**config.mk**
```make
export PLATFORM = ihp-sg13g2
export DESIGN_NAME = aes_round_ctrl
export DESIGN_NICKNAME = d
export VERILOG_FILES = /design/src/rtl/aes_pkg.sv /design/src/rtl/aes_round_cnt.sv /design/src/rtl/aes_round_ctrl.sv
export SDC_FILE = /design/constraint.sdc
export NUM_CORES = 1
export LEC_CHECK = 0
export BUFFER_PORTS_ARGS = -buffer_cell sg13g2_buf_4
export CAP_MARGIN = 20
export CORE_AREA = 18 18 81 84
export CTS_CLUSTER_DIAMETER = 150
export DETAILED_ROUTE_END_ITERATION = 12
export DIE_AREA = 0 0 99 102
export PLACE_DENSITY_LB_ADDON = 0.08
export SKIP_LAST_GASP = 1
export SYNTH_ARGS = -nofsm -noshare
export SYNTH_HDL_FRONTEND = slang
export SYNTH_SLANG_ARGS = --single-unit
```
**constraint.sdc**
```tcl
create_clock -name clk -period 2.61 [get_ports clk]
set_clock_uncertainty 0.15 [all_clocks]
set_input_delay 0.1305 -clock clk [delete_from_list [all_inputs] [get_ports clk]]
set_output_delay 0.1305 -clock clk [all_outputs]
set_load 0.01 [all_outputs]
```
**src/rtl/aes_pkg.sv**
```systemverilog
// Shared AES definitions: key-size encoding, round counts and controller states.
// Reused by the round controller and the cipher/key-expansion datapath blocks.
package aes_pkg;

  typedef enum logic [1:0] {
    KeyAes128 = 2'b00,
    KeyAes192 = 2'b01,
    KeyAes256 = 2'b10,
    KeyRsvd   = 2'b11
  } key_size_e;

  localparam logic [3:0] NR_128 = 4'd10;
  localparam logic [3:0] NR_192 = 4'd12;
  localparam logic [3:0] NR_256 = 4'd14;

  typedef enum logic [1:0] {
    StIdle  = 2'b00,
    StLoad  = 2'b01,
    StRound = 2'b10,
    StHold  = 2'b11
  } ctrl_state_e;

  // The reserved encoding falls back to AES-128.
  function automatic logic [3:0] nr_of(key_size_e ks);
    case (ks)
      KeyAes192: return NR_192;
      KeyAes256: return NR_256;
      default:   return NR_128;
    endcase
  endfunction

endpackage

```
**src/rtl/aes_round_cnt.sv**
```systemverilog
// AES round counter: counts up to Nr and saturates, flagging Nr-1 and Nr.
module aes_round_cnt
  import aes_pkg::*;
(
  input  logic       clk,
  input  logic       reset,
  input  logic       i_clr,
  input  logic       i_inc,
  input  logic [3:0] i_nr,
  output logic [3:0] o_cnt,
  output logic       o_at_last_m1,
  output logic       o_at_last
);

  logic [3:0] r_cnt;
  logic       w_at_last;

  assign w_at_last = (r_cnt == i_nr);

  always_ff @(posedge clk) begin
    if (reset || i_clr) begin
      r_cnt <= 4'd0;
    end else if (i_inc && !w_at_last) begin
      r_cnt <= r_cnt + 4'd1;
    end
  end

  assign o_cnt        = r_cnt;
  assign o_at_last    = w_at_last;
  assign o_at_last_m1 = (r_cnt == i_nr - 4'd1);

endmodule

```
**src/rtl/aes_round_ctrl.sv**
```systemverilog
// AES round sequencer: IDLE -> LOAD -> ROUND x (Nr+1) -> HOLD.
// Define AES_WIDEKEY_EN to enable 192/256-bit keys; otherwise Nr is fixed at 10.
module aes_round_ctrl
  import aes_pkg::*;
(
  input  logic       clk,
  input  logic       reset,
  input  logic       start_valid,
  output logic       start_ready,
  input  logic [1:0] key_size,
  output logic       core_reset,
  output logic       core_done,
  output logic [3:0] round_idx,
  output logic       out_valid,
  input  logic       out_ready,
  output logic       busy
);

  ctrl_state_e r_state;
  ctrl_state_e w_state_next;
  logic        w_start_hs;
  logic        w_cnt_clr;
  logic        w_cnt_inc;
  logic [3:0]  w_nr;
  logic [3:0]  w_cnt;
  logic        w_at_last_m1;
  logic        w_at_last;

  assign w_start_hs = start_valid && start_ready;

`ifdef AES_WIDEKEY_EN
  key_size_e r_key_size;

  always_ff @(posedge clk) begin
    if (reset) begin
      r_key_size <= KeyAes128;
    end else if (w_start_hs) begin
      r_key_size <= key_size_e'(key_size);
    end
  end

  assign w_nr = nr_of(r_key_size);
`else
  logic w_unused_key_size;
  assign w_unused_key_size = ^key_size;
  assign w_nr              = NR_128;
`endif

  always_ff @(posedge clk) begin
    if (reset) begin
      r_state <= StIdle;
    end else begin
      r_state <= w_state_next;
    end
  end

  always_comb begin
    w_state_next = r_state;
    w_cnt_clr    = 1'b0;
    w_cnt_inc    = 1'b0;
    case (r_state)
      StIdle: begin
        if (w_start_hs) w_state_next = StLoad;
      end
      StLoad: begin
        w_cnt_clr    = 1'b1;
        w_state_next = StRound;
      end
      StRound: begin
        w_cnt_inc = 1'b1;
        if (w_at_last) w_state_next = StHold;
      end
      StHold: begin
        if (out_ready) begin
          w_cnt_clr    = 1'b1;
          w_state_next = StIdle;
        end
      end
      default: w_state_next = StIdle;
    endcase
  end

  aes_round_cnt u_round_cnt (
    .clk          (clk),
    .reset        (reset),
    .i_clr        (w_cnt_clr),
    .i_inc        (w_cnt_inc),
    .i_nr         (w_nr),
    .o_cnt        (w_cnt),
    .o_at_last_m1 (w_at_last_m1),
    .o_at_last    (w_at_last)
  );

  // Outputs are forced to their reset values for the whole time reset is high,
  // including the first cycle before the synchronous reset has taken effect.
  assign start_ready = !reset && (r_state == StIdle);
  assign busy        = !reset && (r_state != StIdle);
  assign core_reset  = reset || (r_state == StLoad);
  assign core_done   = !reset && (r_state == StRound) && w_at_last_m1;
  assign out_valid   = !reset && (r_state == StHold);
  assign round_idx   = reset ? 4'd0 : w_cnt;

endmodule

```
# --- After elaboration in Yosys (flattened, before gate mapping) ---
# Index checks and enable logic that the tools add are counted.
word_totals:
  ff_bits: 6
  elab_cells: 33
  output_inout_bits: 9
classes:
  reduce_logical: 14
  eq_ne: 8
  add_sub_neg: 1
  n_mux: 8
ops:
  columns: ["op", "n"]
  rows:
  - ["$eq 4x4->1 const B", 2]
  - ["$pmux 2 s4", 1]
  - ["$logic_and 1x1->1", 7]
  - ["$mux 2", 3]
  - ["$add 4x1->4 const B", 1]
  - ["$eq 2x2->1 const B", 2]
  - ["$mux 4", 1]
  - ["$ne 2x2->1 const B", 2]
  - ["$reduce_and 3->1", 1]
  - ["$eq 2x1->1 const B", 1]
  - ["$logic_not 1->1", 2]
  - ["$logic_not 2->1", 1]
  - ["$logic_or 1x1->1", 2]
  - ["$mux 1", 2]
  - ["$ne 2x1->1 const B", 1]
  - ["$pmux 1 s2", 1]
  - ["$reduce_bool 2->1", 1]

# --- Depth between registers and ports, before layout ---
# Gate-level depths: netlist of run 1.
depth:
  depth_word: 5
  depth_mapped: 4

# --- Modules after synthesis ---
# Synthesis of run 1 repeated with hierarchy kept, for this count alone.
hier_totals:
  cells_unflattened: 66
  hier_area_um2: 943.5
modules_own_cells:
  columns: ["mod", "area_each_um2", "cells_per_inst", "instances", "seq_area_each_um2"]
  rows:
  - ["aes_round_cnt", 587.8, 39, 1, 196.0]
  - ["aes_round_ctrl", 355.6, 27, 1, 98.0]

# --- Least setup slack after synthesis of run 1 ---
# Ideal clock, no wire load.
synth_timing:
  kind: "register -> register"
  start: "register r_state[1]"
  end: "register u_round_cnt.r_cnt[3], in the netlist u_round_cnt.o_cnt[3]"
  setup_time_ns: 0.121
  setup_slack_ns: 1.698
  period_less_slack_ns: 0.912
  path_stages_with_launch: 5
  path_buffers: 0
  arrival_time_ns: 0.642
  cell_sequence: "dfrbpq_1 > nor2b_2 > nand4_1 > xor2_1 > nor2_2"
synth_between:
  elab_chain_len: 3
synth_rtl:
  columns: ["element", "line_no", "text"]
  rows:
  - ["start, declared", "aes_round_ctrl.sv:19", "ctrl_state_e r_state;"]
  - ["start signal, assigned", "aes_round_ctrl.sv:51", "r_state <= StIdle;"]
  - ["start signal, assigned", "aes_round_ctrl.sv:53", "r_state <= w_state_next;"]
  - ["$eq 2x2->1 or $eq 2x1->1 (tied branches)", "aes_round_ctrl.sv:61", "case (r_state)"]
  - ["$pmux 1 s2 or $mux 1 (tied branches)", "aes_round_ctrl.sv:61", null]
  - ["$logic_or 1x1->1 or $logic_and 1x1->1 (tied branches)", "aes_round_cnt.sv:21, aes_round_cnt.sv:23", null]
  - ["end signal, assigned", "aes_round_cnt.sv:24", "r_cnt <= r_cnt + 4'd1;"]
  - ["end, declared", "aes_round_cnt.sv:15", "logic [3:0] r_cnt;"]
# Parallel ways exist; a longest one is shown, timed or not.
# A chain may end at the register's enable or synchronous reset.

# --- Worst setup path in the final report of run 1 ---
layout_timing:
  start: "register u_round_cnt.r_cnt[3], in the netlist u_round_cnt.o_cnt[3]"
  end: "output core_done"
layout_between:
  elab_chain_len: 2
layout_rtl:
  columns: ["element", "line_no", "text"]
  rows:
  - ["$eq 4x4->1", "aes_round_cnt.sv:30", "assign o_at_last_m1 = (r_cnt == i_nr - 4'd1);"]
  - ["$logic_and 1x1->1", "aes_round_ctrl.sv:99", "assign core_done = !reset && (r_state == StRound) && w_at_last_m1;"]
  - ["end, declared", "aes_round_ctrl.sv:12", "output logic core_done,"]
# Every way passes these cells.

==> flow_summary_export.csv, run 1 <==
group,metric,value,unit
global_routing,grt.metal2_usage,5.97,%
drt,vias,344,
yosys,ys_seq_area_share,46.6,%
critical_path,slowest_delay,200,ps
die,num_tap_cells,0,
clocking,cts_tree,"done",
place,port_buffers,12,
sta,rsz0062_at_grt,"no",
sta,timing.fmax,863,MHz
cells_and_area,drive_gt1_share,27.0,%
yosys,ys_warn_count,1,
global_routing,grt_use_metal3,3.72,%
critical_path,worstPathArrival,880,ps
place,dpl.hpwl,1.12,mm
sta,relSlewSlack,93.4,%
die,coreArea,4010,sq um
clocking,post-cts-setup-buffers,0,
drt,routed_via_density,5.46,
yosys,synth_top_area_share,46.6,%
die,rows,17,
global_routing,grt_usage,2.37,%
yosys,postSynthAreaPerCell,15.0,sq um
critical_path,path_cells,"nor2b_1, nand3b_1, nor4_1, buf_4",
yosys,synthCells,42,
yosys,synth_comb_area_leader,"simple AND/OR/NAND/NOR gates",
cells_and_area,area.growth.synth_to_final,38.8,%
yosys,synthMuxAreaShare,0,%
drt,firstDrtPassIters,2,
sta,period_needed,1160,ps
yosys,synth_cell_types,19,
clocking,cts-root-buf,"buf_2",
critical_path,worstPathRequired,2330,ps
global_routing,grt_pass1_wl,2.35,mm
drt,ant_nets,0,
clocking,clkLatencyLatePin,150,ps
clocking,htree_levels,1,
clocking,cts_hold_buffers,0,
critical_path,startpoint_type,"flop",
cells_and_area,final_nets,71,
cells_and_area,antenna_cells,0,
cells_and_area,post-route-util,21.9,%
clocking,cts_buffers,3,
global_routing,antenna_found_initial,0,
critical_path,end_kind,"output port",
pwr,p_per_area,235,nW/um^2
drt,drc,0,
clocking,cts.sinks,6,
pwr,p_total,206,uW
clocking,clock_path_buffers,2,
place,gp_congestion,0.436,
cells_and_area,multiInputGateArea,314,sq um
die,die_area,10100,sq um
drt,wl_per_cell,22.3,um
yosys,syn_area,631,sq um
pwr,p_leak,195,nW
yosys,synth.area.top_cells,"dfrbpq_1, a21oi_1, xor2_1",
yosys,synth_compound_area_share,10.6,%
critical_path,path_max_fanout,3,
sta,setup_tns,0,ps
outcome,outcome,"finished clean",
sta,fin_crit_sh,44.4,%
global_routing,overflow,0,
sta,setup_viol,0,
flow_run,max_cap_violations,0,
hold_path,min_path_type,"primary input to flop",
sta,drv_slew,0,
die,start_util,15.7,%
die,ios,15,
yosys,synth_xor_area_share,6.90,%
cells_and_area,register_area,294,sq um
sta,worstMarginPinSlew,164,ps
yosys,synth_top_cell_by_area,"dfrbpq_1",
sta,drv_fanout,0,
global_routing,grt_max_degree,9,
die,die_height,102,um
critical_path,cp_slowest_cell,"dfrbpq_1",
global_routing,first_global_vias,366,
cells_and_area,fillers,304,
global_routing,busiest_layer,"Metal2",
global_routing,globalRoutemetal4Util,0,%
sta,hold_viol,0,
cells_and_area,final_common_cell,"buf_4",
pwr,ir_drop,0.458,mV
critical_path,criticalPathCategory,"flop to output port",
drt,drt-initial-drc-count,29,
clocking,post_cts_resized,0,
yosys,synth-simple-area-share,32.2,%
die,die_w,99,um
drt,routed_wl,1.40,mm
cells_and_area,final_cell_mix,"buf_4, dfrbpq_1, tiehi",
clocking,clk_pin_slew,40,ps
yosys,ys_ff_latch,6,
## through the flow
stage / cells / setup slack [ps] / hold slack (ps) / instance area, sq um
2_1_floorplan: 47 / 1700 / 126 / 668
3_3_place_gp: 60 / 1540 / 209 / 849
3_5_place_dp: 60 / 1580 / 205 / 849
4_1_cts: 63 / 1440 / 53.5 / 876
5_1_grt: 63 / 1260 / 54.1 / 876
6_report: 63 / 1450 / 58.5 / 876
## synthesized netlist by cell type
cell type	number
inv_1	3
dfrbpq_1	6
nand4_1	2
nand2b_1	1
a21o_1	1
nor2_1	5
nor2b_2	1
and2_1	1
nor4_1	1
tiehi	1
nand3b_1	1
xor2_1	3
nor2_2	1
a21oi_1	5
o21ai_1	1
nor3_1	2
nor2b_1	4
nand3_1	2
nand2_1	1
## registers in the layout (all words and copies together), names as in the netlist
register / cells
u_round_cnt.o_cnt: 4
r_state: 2
## critical path, delay by kind of cell, from the launching register on
| family | cells | cell delay, ps |
|---|---|---|
| flops | 1 | 200 |
| buf+inv | 1 | 150 |
| simple gates | 3 | 380 |
## area by class of cell
| cell class | instances | area share [%] |
|---|---|---|
| Clock buffer | 3 | 3.11 |
| Multi-Input combinational cell | 32 | 35.8 |
| Sequential cell | 6 | 33.5 |
| Tie cell | 6 | 4.97 |
| Inverter | 3 | 1.86 |
| Timing Repair Buffer | 13 | 20.7 |
## where the power goes
group / internal [mW] / switching (mW) / total (mW)
clock: 0.0226 / 0.0229 / 0.0457
sequential: 0.130 / 0.00449 / 0.135
combinational: 0.0128 / 0.0131 / 0.0259
total: 0.165 / 0.0405 / 0.206
## kinds of logic (layout without fill, tap and decap cells)
logic type | count (synthesis) | after routing
other | 1 | 6
flip-flops | 6 | 6
AO/OA/AOI/OAI | 7 | 7
XOR/XNOR | 3 | 3
buffers and inverters | 3 | 19
AND/OR/NAND/NOR | 22 | 22
## routing by layer
metal / wire (um) / up-vias
Metal1: - / 184
Metal2: 703 / 158
Metal3: 696 / 2
Metal4: 4 / 0
Metal5: 0 / -
## final timing paths
path | start | end | slack [ps] | cells after the start
max reg2reg | r_state[1]$_SDFFE_PP0P_ | r_state[0]$_SDFFE_PP0P_ | 1590 | 4
min | start_valid | r_state[0]$_SDFFE_PP0P_ | 60 | 3
min reg2reg | r_state[1]$_SDFFE_PP0P_ | r_state[0]$_SDFFE_PP0P_ | 210 | 2
max | u_round_cnt.o_cnt[3]$_SDFFE_PP0P_ | core_done | 1450 | 4
(Power assumes the default switching activity.)
==> run 2, diff against run 1 <==
Clock period 2.61 ns to 1.2 ns, I/O delays scaled along.
==> run 2 against run 1 <==
Utilization increased by 1.3 points. Wire length increased by 6.4%. Largest power group unchanged. Via count decreased by 2.3%. Non-clock buffer count increased by 3. Global-route usage increased by 0.14 points. Final area increased by 5.8%. Cell count increased by 4.8%. Setup slack got worse by 1300 ps. Sequential cell count unchanged. First-iteration DRC count decreased by 28%. Combinational power increased by 140%. Critical endpoint unchanged.
==> flow_summary_export.csv, run 2 (same netlist as run 1, synthesis figures left out) <==
group,metric,value,unit
outcome,outcome,"finished clean",
sta,drv_slew,0,
drt,vias,336,
die,start_util,15.7,%
global_routing,grt_pass1_wl,2.41,mm
pwr,p_switching,91.5,uW
clocking,cts_tree,"done",
sta,period_needed,1070,ps
global_routing,grt_usage,2.50,%
cells_and_area,register_area,294,sq um
clocking,cts_buffers,3,
place,port_buffers,12,
cells_and_area,multiInputGateArea,325,sq um
cells_and_area,post-route-util,23.1,%
sta,fin_crit_sh,89.1,%
drt,wl_metal4,3,um
drt,drt-initial-drc-count,21,
critical_path,path_max_fanout,3,
die,die_area,10100,sq um
critical_path,r2r_setup_slack,180,ps
place,placed_area,856,sq um
cells_and_area,largest_register_ffs,4,
critical_path,worstPathRequired,990,ps
pwr,p_int,364,uW
place,dpl.hpwl,1.17,mm
drt,wl_per_cell,22.6,um
critical_path,end_kind,"output port",
die,ios,15,
cells_and_area,area.growth.synth_to_final,46.8,%
cells_and_area,antenna_cells,0,
flow_run,max_cap_violations,0,
drt,metal2_length,778,um
die,rows,17,
drt,drc,0,
drt,routed_wl,1.49,mm
critical_path,worstPathArrival,860,ps
clocking,clock_path_buffers,2,
critical_path,startpoint_type,"flop",
critical_path,path_cells,"nor2b_1, nand3b_1, nor4_2, buf_4",
sta,rsz0062_at_grt,"no",
pwr,p_total,456,uW
critical_path,slowest_delay,200,ps
cells_and_area,design_area,927,sq um
die,die_w,99,um
place,gp_congestion,0.436,
hold_path,min_path_type,"primary input to flop",
critical_path,rr_worst_depth,4,
cells_and_area,final_nets,74,
sta,timing.fmax,935,MHz
global_routing,first_global_vias,382,
cells_and_area,final_common_cell,"buf_4",
die,die_height,102,um
sta,drv_fanout,0,
drt,ant_nets,0,
drt,routed_via_density,5.09,
sta,setup_tns,0,ps
pwr,seq_power_share,64.3,%
critical_path,criticalPathCategory,"flop to output port",
clocking,clk_pin_slew,40,ps
drt,dr_wl_metal3,712,um
global_routing,antenna_found_initial,0,
pwr,p_leak,195,nW
critical_path,cp_slowest_cell,"dfrbpq_1",
die,coreArea,4010,sq um
pwr,clkPwrFrac,22.0,%
cells_and_area,final_cell_mix,"buf_4, dfrbpq_1, tiehi",
global_routing,overflow,0,
cells_and_area,drive_gt1_share,27.3,%
pwr,pwr-share-comb,13.7,%
clocking,post-cts-setup-buffers,0,
die,num_tap_cells,0,
clocking,cts.sinks,6,
sta,relSlewSlack,92.8,%
clocking,htree_levels,1,
sta,hold_viol,0,
pwr,p_sw_share,20.1,%
clocking,clkLatencyLatePin,150,ps
clocking,cts-root-buf,"buf_2",
cells_and_area,fillers,294,
pwr,p_per_area,492,nW/um^2
critical_path,crit_start,"u_round_cnt.o_cnt[3]$_SDFFE_PP0P_",
drt,firstDrtPassIters,2,
critical_path,worst_setup_path_endpoint,"core_done",
sta,worstMarginPinSlew,182,ps
critical_path,timing.rr.end,"u_round_cnt.o_cnt[3]$_SDFFE_PP0P_",
pwr,ir_drop,1.53,mV
sta,setup_viol,0,
critical_path,timing.rr.start,"r_state[1]$_SDFFE_PP0P_",
global_routing,grt_max_degree,9,
## run 2: changes by cell type in the layout (fill, tap and decap cells not counted), sizes merged
cell | previous run | this run
buf | 16 | 17
dlygate4sd3 | 0 | 2
## run 2: how the worst min path moves through the flow
| stage | start | endpoint | slack (ps) | cells past startpoint |
|---|---|---|---|---|
| after floorplan | reset | round_idx[1] | 5 | 1 |
| after global placement | out_ready | r_state[1]$_SDFFE_PP0P_ | 150 | 3 |
| after detailed placement | start_valid | r_state[0]$_SDFFE_PP0P_ | 150 | 3 |
| after CTS | reset | r_state[0]$_SDFFE_PP0P_ | 80 | 3 |
| after global routing | reset | u_round_cnt.o_cnt[3]$_SDFFE_PP0P_ | 70 | 3 |
| final | reset | u_round_cnt.o_cnt[3]$_SDFFE_PP0P_ | 70 | 3 |
## run 2: worst max-delay path: cells and delay by family (launching register included)
| kind | cells | cell delay, ps |
|---|---|---|
| buf+inv | 1 | 130 |
| simple gates | 3 | 380 |
| flops | 1 | 200 |
## run 2: power by group through the flow
| stage | Clock, mW | Combinational [mW] | Sequential, mW |
|---|---|---|---|
| after detailed placement | 0 | 0.0591 | 0.297 |
| after floorplan | 0 | 0.0287 | 0.293 |
| after global placement | 0 | 0.0600 | 0.297 |
| final | 0.100 | 0.0626 | 0.293 |
| after CTS | 0.109 | 0.0636 | 0.293 |
| after global routing | 0.123 | 0.0699 | 0.294 |
## run 2: cell type report
type	instances	area share [%]
Tie cell	6	4.70
Clock buffer	3	2.94
Inverter	3	1.76
Multi-Input combinational cell	32	35.0
Sequential cell	6	31.7
Timing Repair Buffer	16	23.9
## run 2: metrics by stage
| stage | std cells | setup slack [ps] | hold WS, ps |
|---|---|---|---|
| floorplan | 47 | 288 | 5.26 |
| global placement | 61 | 178 | 150 |
| detailed placement | 61 | 176 | 149 |
| CTS | 66 | 82.8 | 76.1 |
| global route | 66 | 7.25 | 73.8 |
| finish | 66 | 131 | 69.1 |
## run 2: repair_timing
item                                   CTS  global route
hold buffers                             2             0
endpoints found under the hold margin    2             0
resized for setup                        0             1
setup endpoints to repair                0             1
## run 2: metal layers
metal   GRT usage, %  part of all wire (%)  vias up
Metal5             0                     0        -
Metal4             0                  0.20        0
Metal3          3.79                    48        2
Metal2          6.49                    52      146
Metal1             -                     -      188
==> run 3, diff against run 2 <==
Clock period 1.2 ns to 1.32 ns, I/O delays scaled along.
==> run 3 against run 2 <==
Combinational power fell by 17%. Highest routed layer unchanged. Die area did not move. Register-to-register slack improved by 120 ps. Sequential share of layout area rose by 1.8 points. Largest power group unchanged. Total power fell by 11%. Sequential power fell by 9.2%. Worst hold slack got worse by 57 ps. Via count rose by 0.30%. Clock power fell by 13%.
==> flow_summary_export.csv, run 3 (same netlist as run 1, synthesis figures left out) <==
group,metric,value,unit
die,coreArea,4010,sq um
pwr,p_per_area,462,nW/um^2
critical_path,startpoint_type,"flop",
clocking,cts-root-buf,"buf_2",
sta,drv_slew,0,
critical_path,critical-path-top-delay-family,"simple AND/OR/NAND/NOR gates",
clocking,htree_levels,1,
outcome,outcome,"finished clean",
drt,routed_wl,1.41,mm
clocking,clk_pin_slew,40,ps
drt,drt-initial-drc-count,17,
cells_and_area,post-route-util,21.9,%
critical_path,path_cells,"nor2b_1, nand3b_1, nor4_1, buf_4",
sta,hold_viol,0,
critical_path,path_max_fanout,3,
clocking,clock_path_buffers,2,
place,dpl.hpwl,1.13,mm
cells_and_area,largest_register_ffs,4,
die,rows,17,
place,gp_congestion,0.436,
drt,routed_via_density,5.35,
drt,vias,337,
critical_path,worstPathArrival,910,ps
critical_path,criticalPathCategory,"flop to output port",
sta,drv_fanout,0,
clocking,post_cts_resized,0,
clocking,cts_hold_buffers,0,
critical_path,worstPathRequired,1100,ps
critical_path,cp_slowest_cell,"dfrbpq_1",
cells_and_area,final_common_cell,"buf_4",
pwr,ir_drop,1.20,mV
drt,ant_nets,0,
pwr,p_leak,196,nW
die,die_height,102,um
clocking,cts_tree,"done",
cells_and_area,drive_gt1_share,27.0,%
cells_and_area,antenna_cells,0,
clocking,post-cts-setup-buffers,0,
die,die_area,10100,sq um
global_routing,grt_pass1_wl,2.44,mm
cells_and_area,area.growth.synth_to_final,38.8,%
critical_path,end_kind,"output port",
die,die_w,99,um
global_routing,grt_max_degree,9,
drt,firstDrtPassIters,3,
sta,fin_crit_sh,85.0,%
cells_and_area,final_nets,71,
sta,period_needed,1120,ps
pwr,p_int,327,uW
die,num_tap_cells,0,
pwr,seq_power_share,65.8,%
pwr,pwr-share-comb,12.8,%
pwr,p_total,405,uW
hold_path,min_path_type,"primary input to flop",
critical_path,path_buf_inv,1,
sta,setup_slack,198,ps
sta,timing.fmax,891,MHz
sta,whs,12.6,ps
clocking,cts.sinks,6,
sta,worstMarginPinSlew,179,ps
pwr,p_sw_share,19.1,%
drt,wl_per_cell,22.4,um
sta,relSlewSlack,92.9,%
global_routing,first_global_vias,376,
flow_run,max_cap_violations,0,
sta,setup_viol,0,
sta,rsz0062_at_grt,"no",
sta,setup_tns,0,ps
die,ios,15,
global_routing,overflow,0,
die,start_util,15.7,%
critical_path,slowest_delay,200,ps
place,dp_slack,276,ps
pwr,clkPwrFrac,21.4,%
cells_and_area,final_cell_mix,"buf_4, dfrbpq_1, tiehi",
drt,drc,0,
clocking,cts_buffers,3,
global_routing,grt_usage,2.40,%
global_routing,antenna_found_initial,0,
place,port_buffers,12,
pwr,p_switching,77.3,uW
clocking,clkLatencyLatePin,150,ps
==> run 3: changes by cell type in the layout (fill, tap and decap cells not counted) <==
cell	delta
dlygate4sd3_1	-2
nor4_2	-1
buf_1	-1
nor4_1	+1
==> run 3: power groups by stage <==
stage	Combinational, mW	Sequential [mW]	Clock, mW
3_5_place_dp	0.0524	0.269	0
5_1_grt	0.0587	0.267	0.101
3_3_place_gp	0.0531	0.270	0
6_report	0.0518	0.266	0.0868
2_1_floorplan	0.0261	0.267	0
4_1_cts	0.0534	0.266	0.0922
==> run 3: layout make-up <==
type	instances	area, sq um
clock buffer	3	27.2
fill	301	3130
inverter	3	16.3
multi-input combinational	32	314
sequential	6	294
tie	6	43.5
timing repair buffer	13	181
==> run 3: worst min-delay path, stage by stage <==
cell	delay (ps)
buf_4	60
a21oi_1	70
a21oi_1	70
==> run 3: path summary, 6_finish.rpt <==
| path | startpoint | endpoint | slack, ps | cells past startpoint |
|---|---|---|---|---|
| worst max register to register | r_state[1]$_SDFFE_PP0P_ | r_state[0]$_SDFFE_PP0P_ | 300 | 4 |
| worst min register to register | r_state[1]$_SDFFE_PP0P_ | r_state[0]$_SDFFE_PP0P_ | 210 | 2 |
| worst min-delay path | start_valid | r_state[0]$_SDFFE_PP0P_ | 10 | 3 |
| worst max-delay path | u_round_cnt.o_cnt[3]$_SDFFE_PP0P_ | core_done | 200 | 4 |
==> run 3: routing by layer <==
metal	wire [um]	up-vias	global-route usage (%)
Metal1	-	183	-
Metal2	717	152	6.25
Metal5	0	-	0
Metal4	2	0	0
Metal3	688	2	3.60
==> run 3: through the flow <==
step | cell area (sq um) | std cells
5_1_grt | 876 | 63
6_report | 876 | 63
3_5_place_dp | 849 | 60
2_1_floorplan | 668 | 47
4_1_cts | 876 | 63
3_3_place_gp | 849 | 60
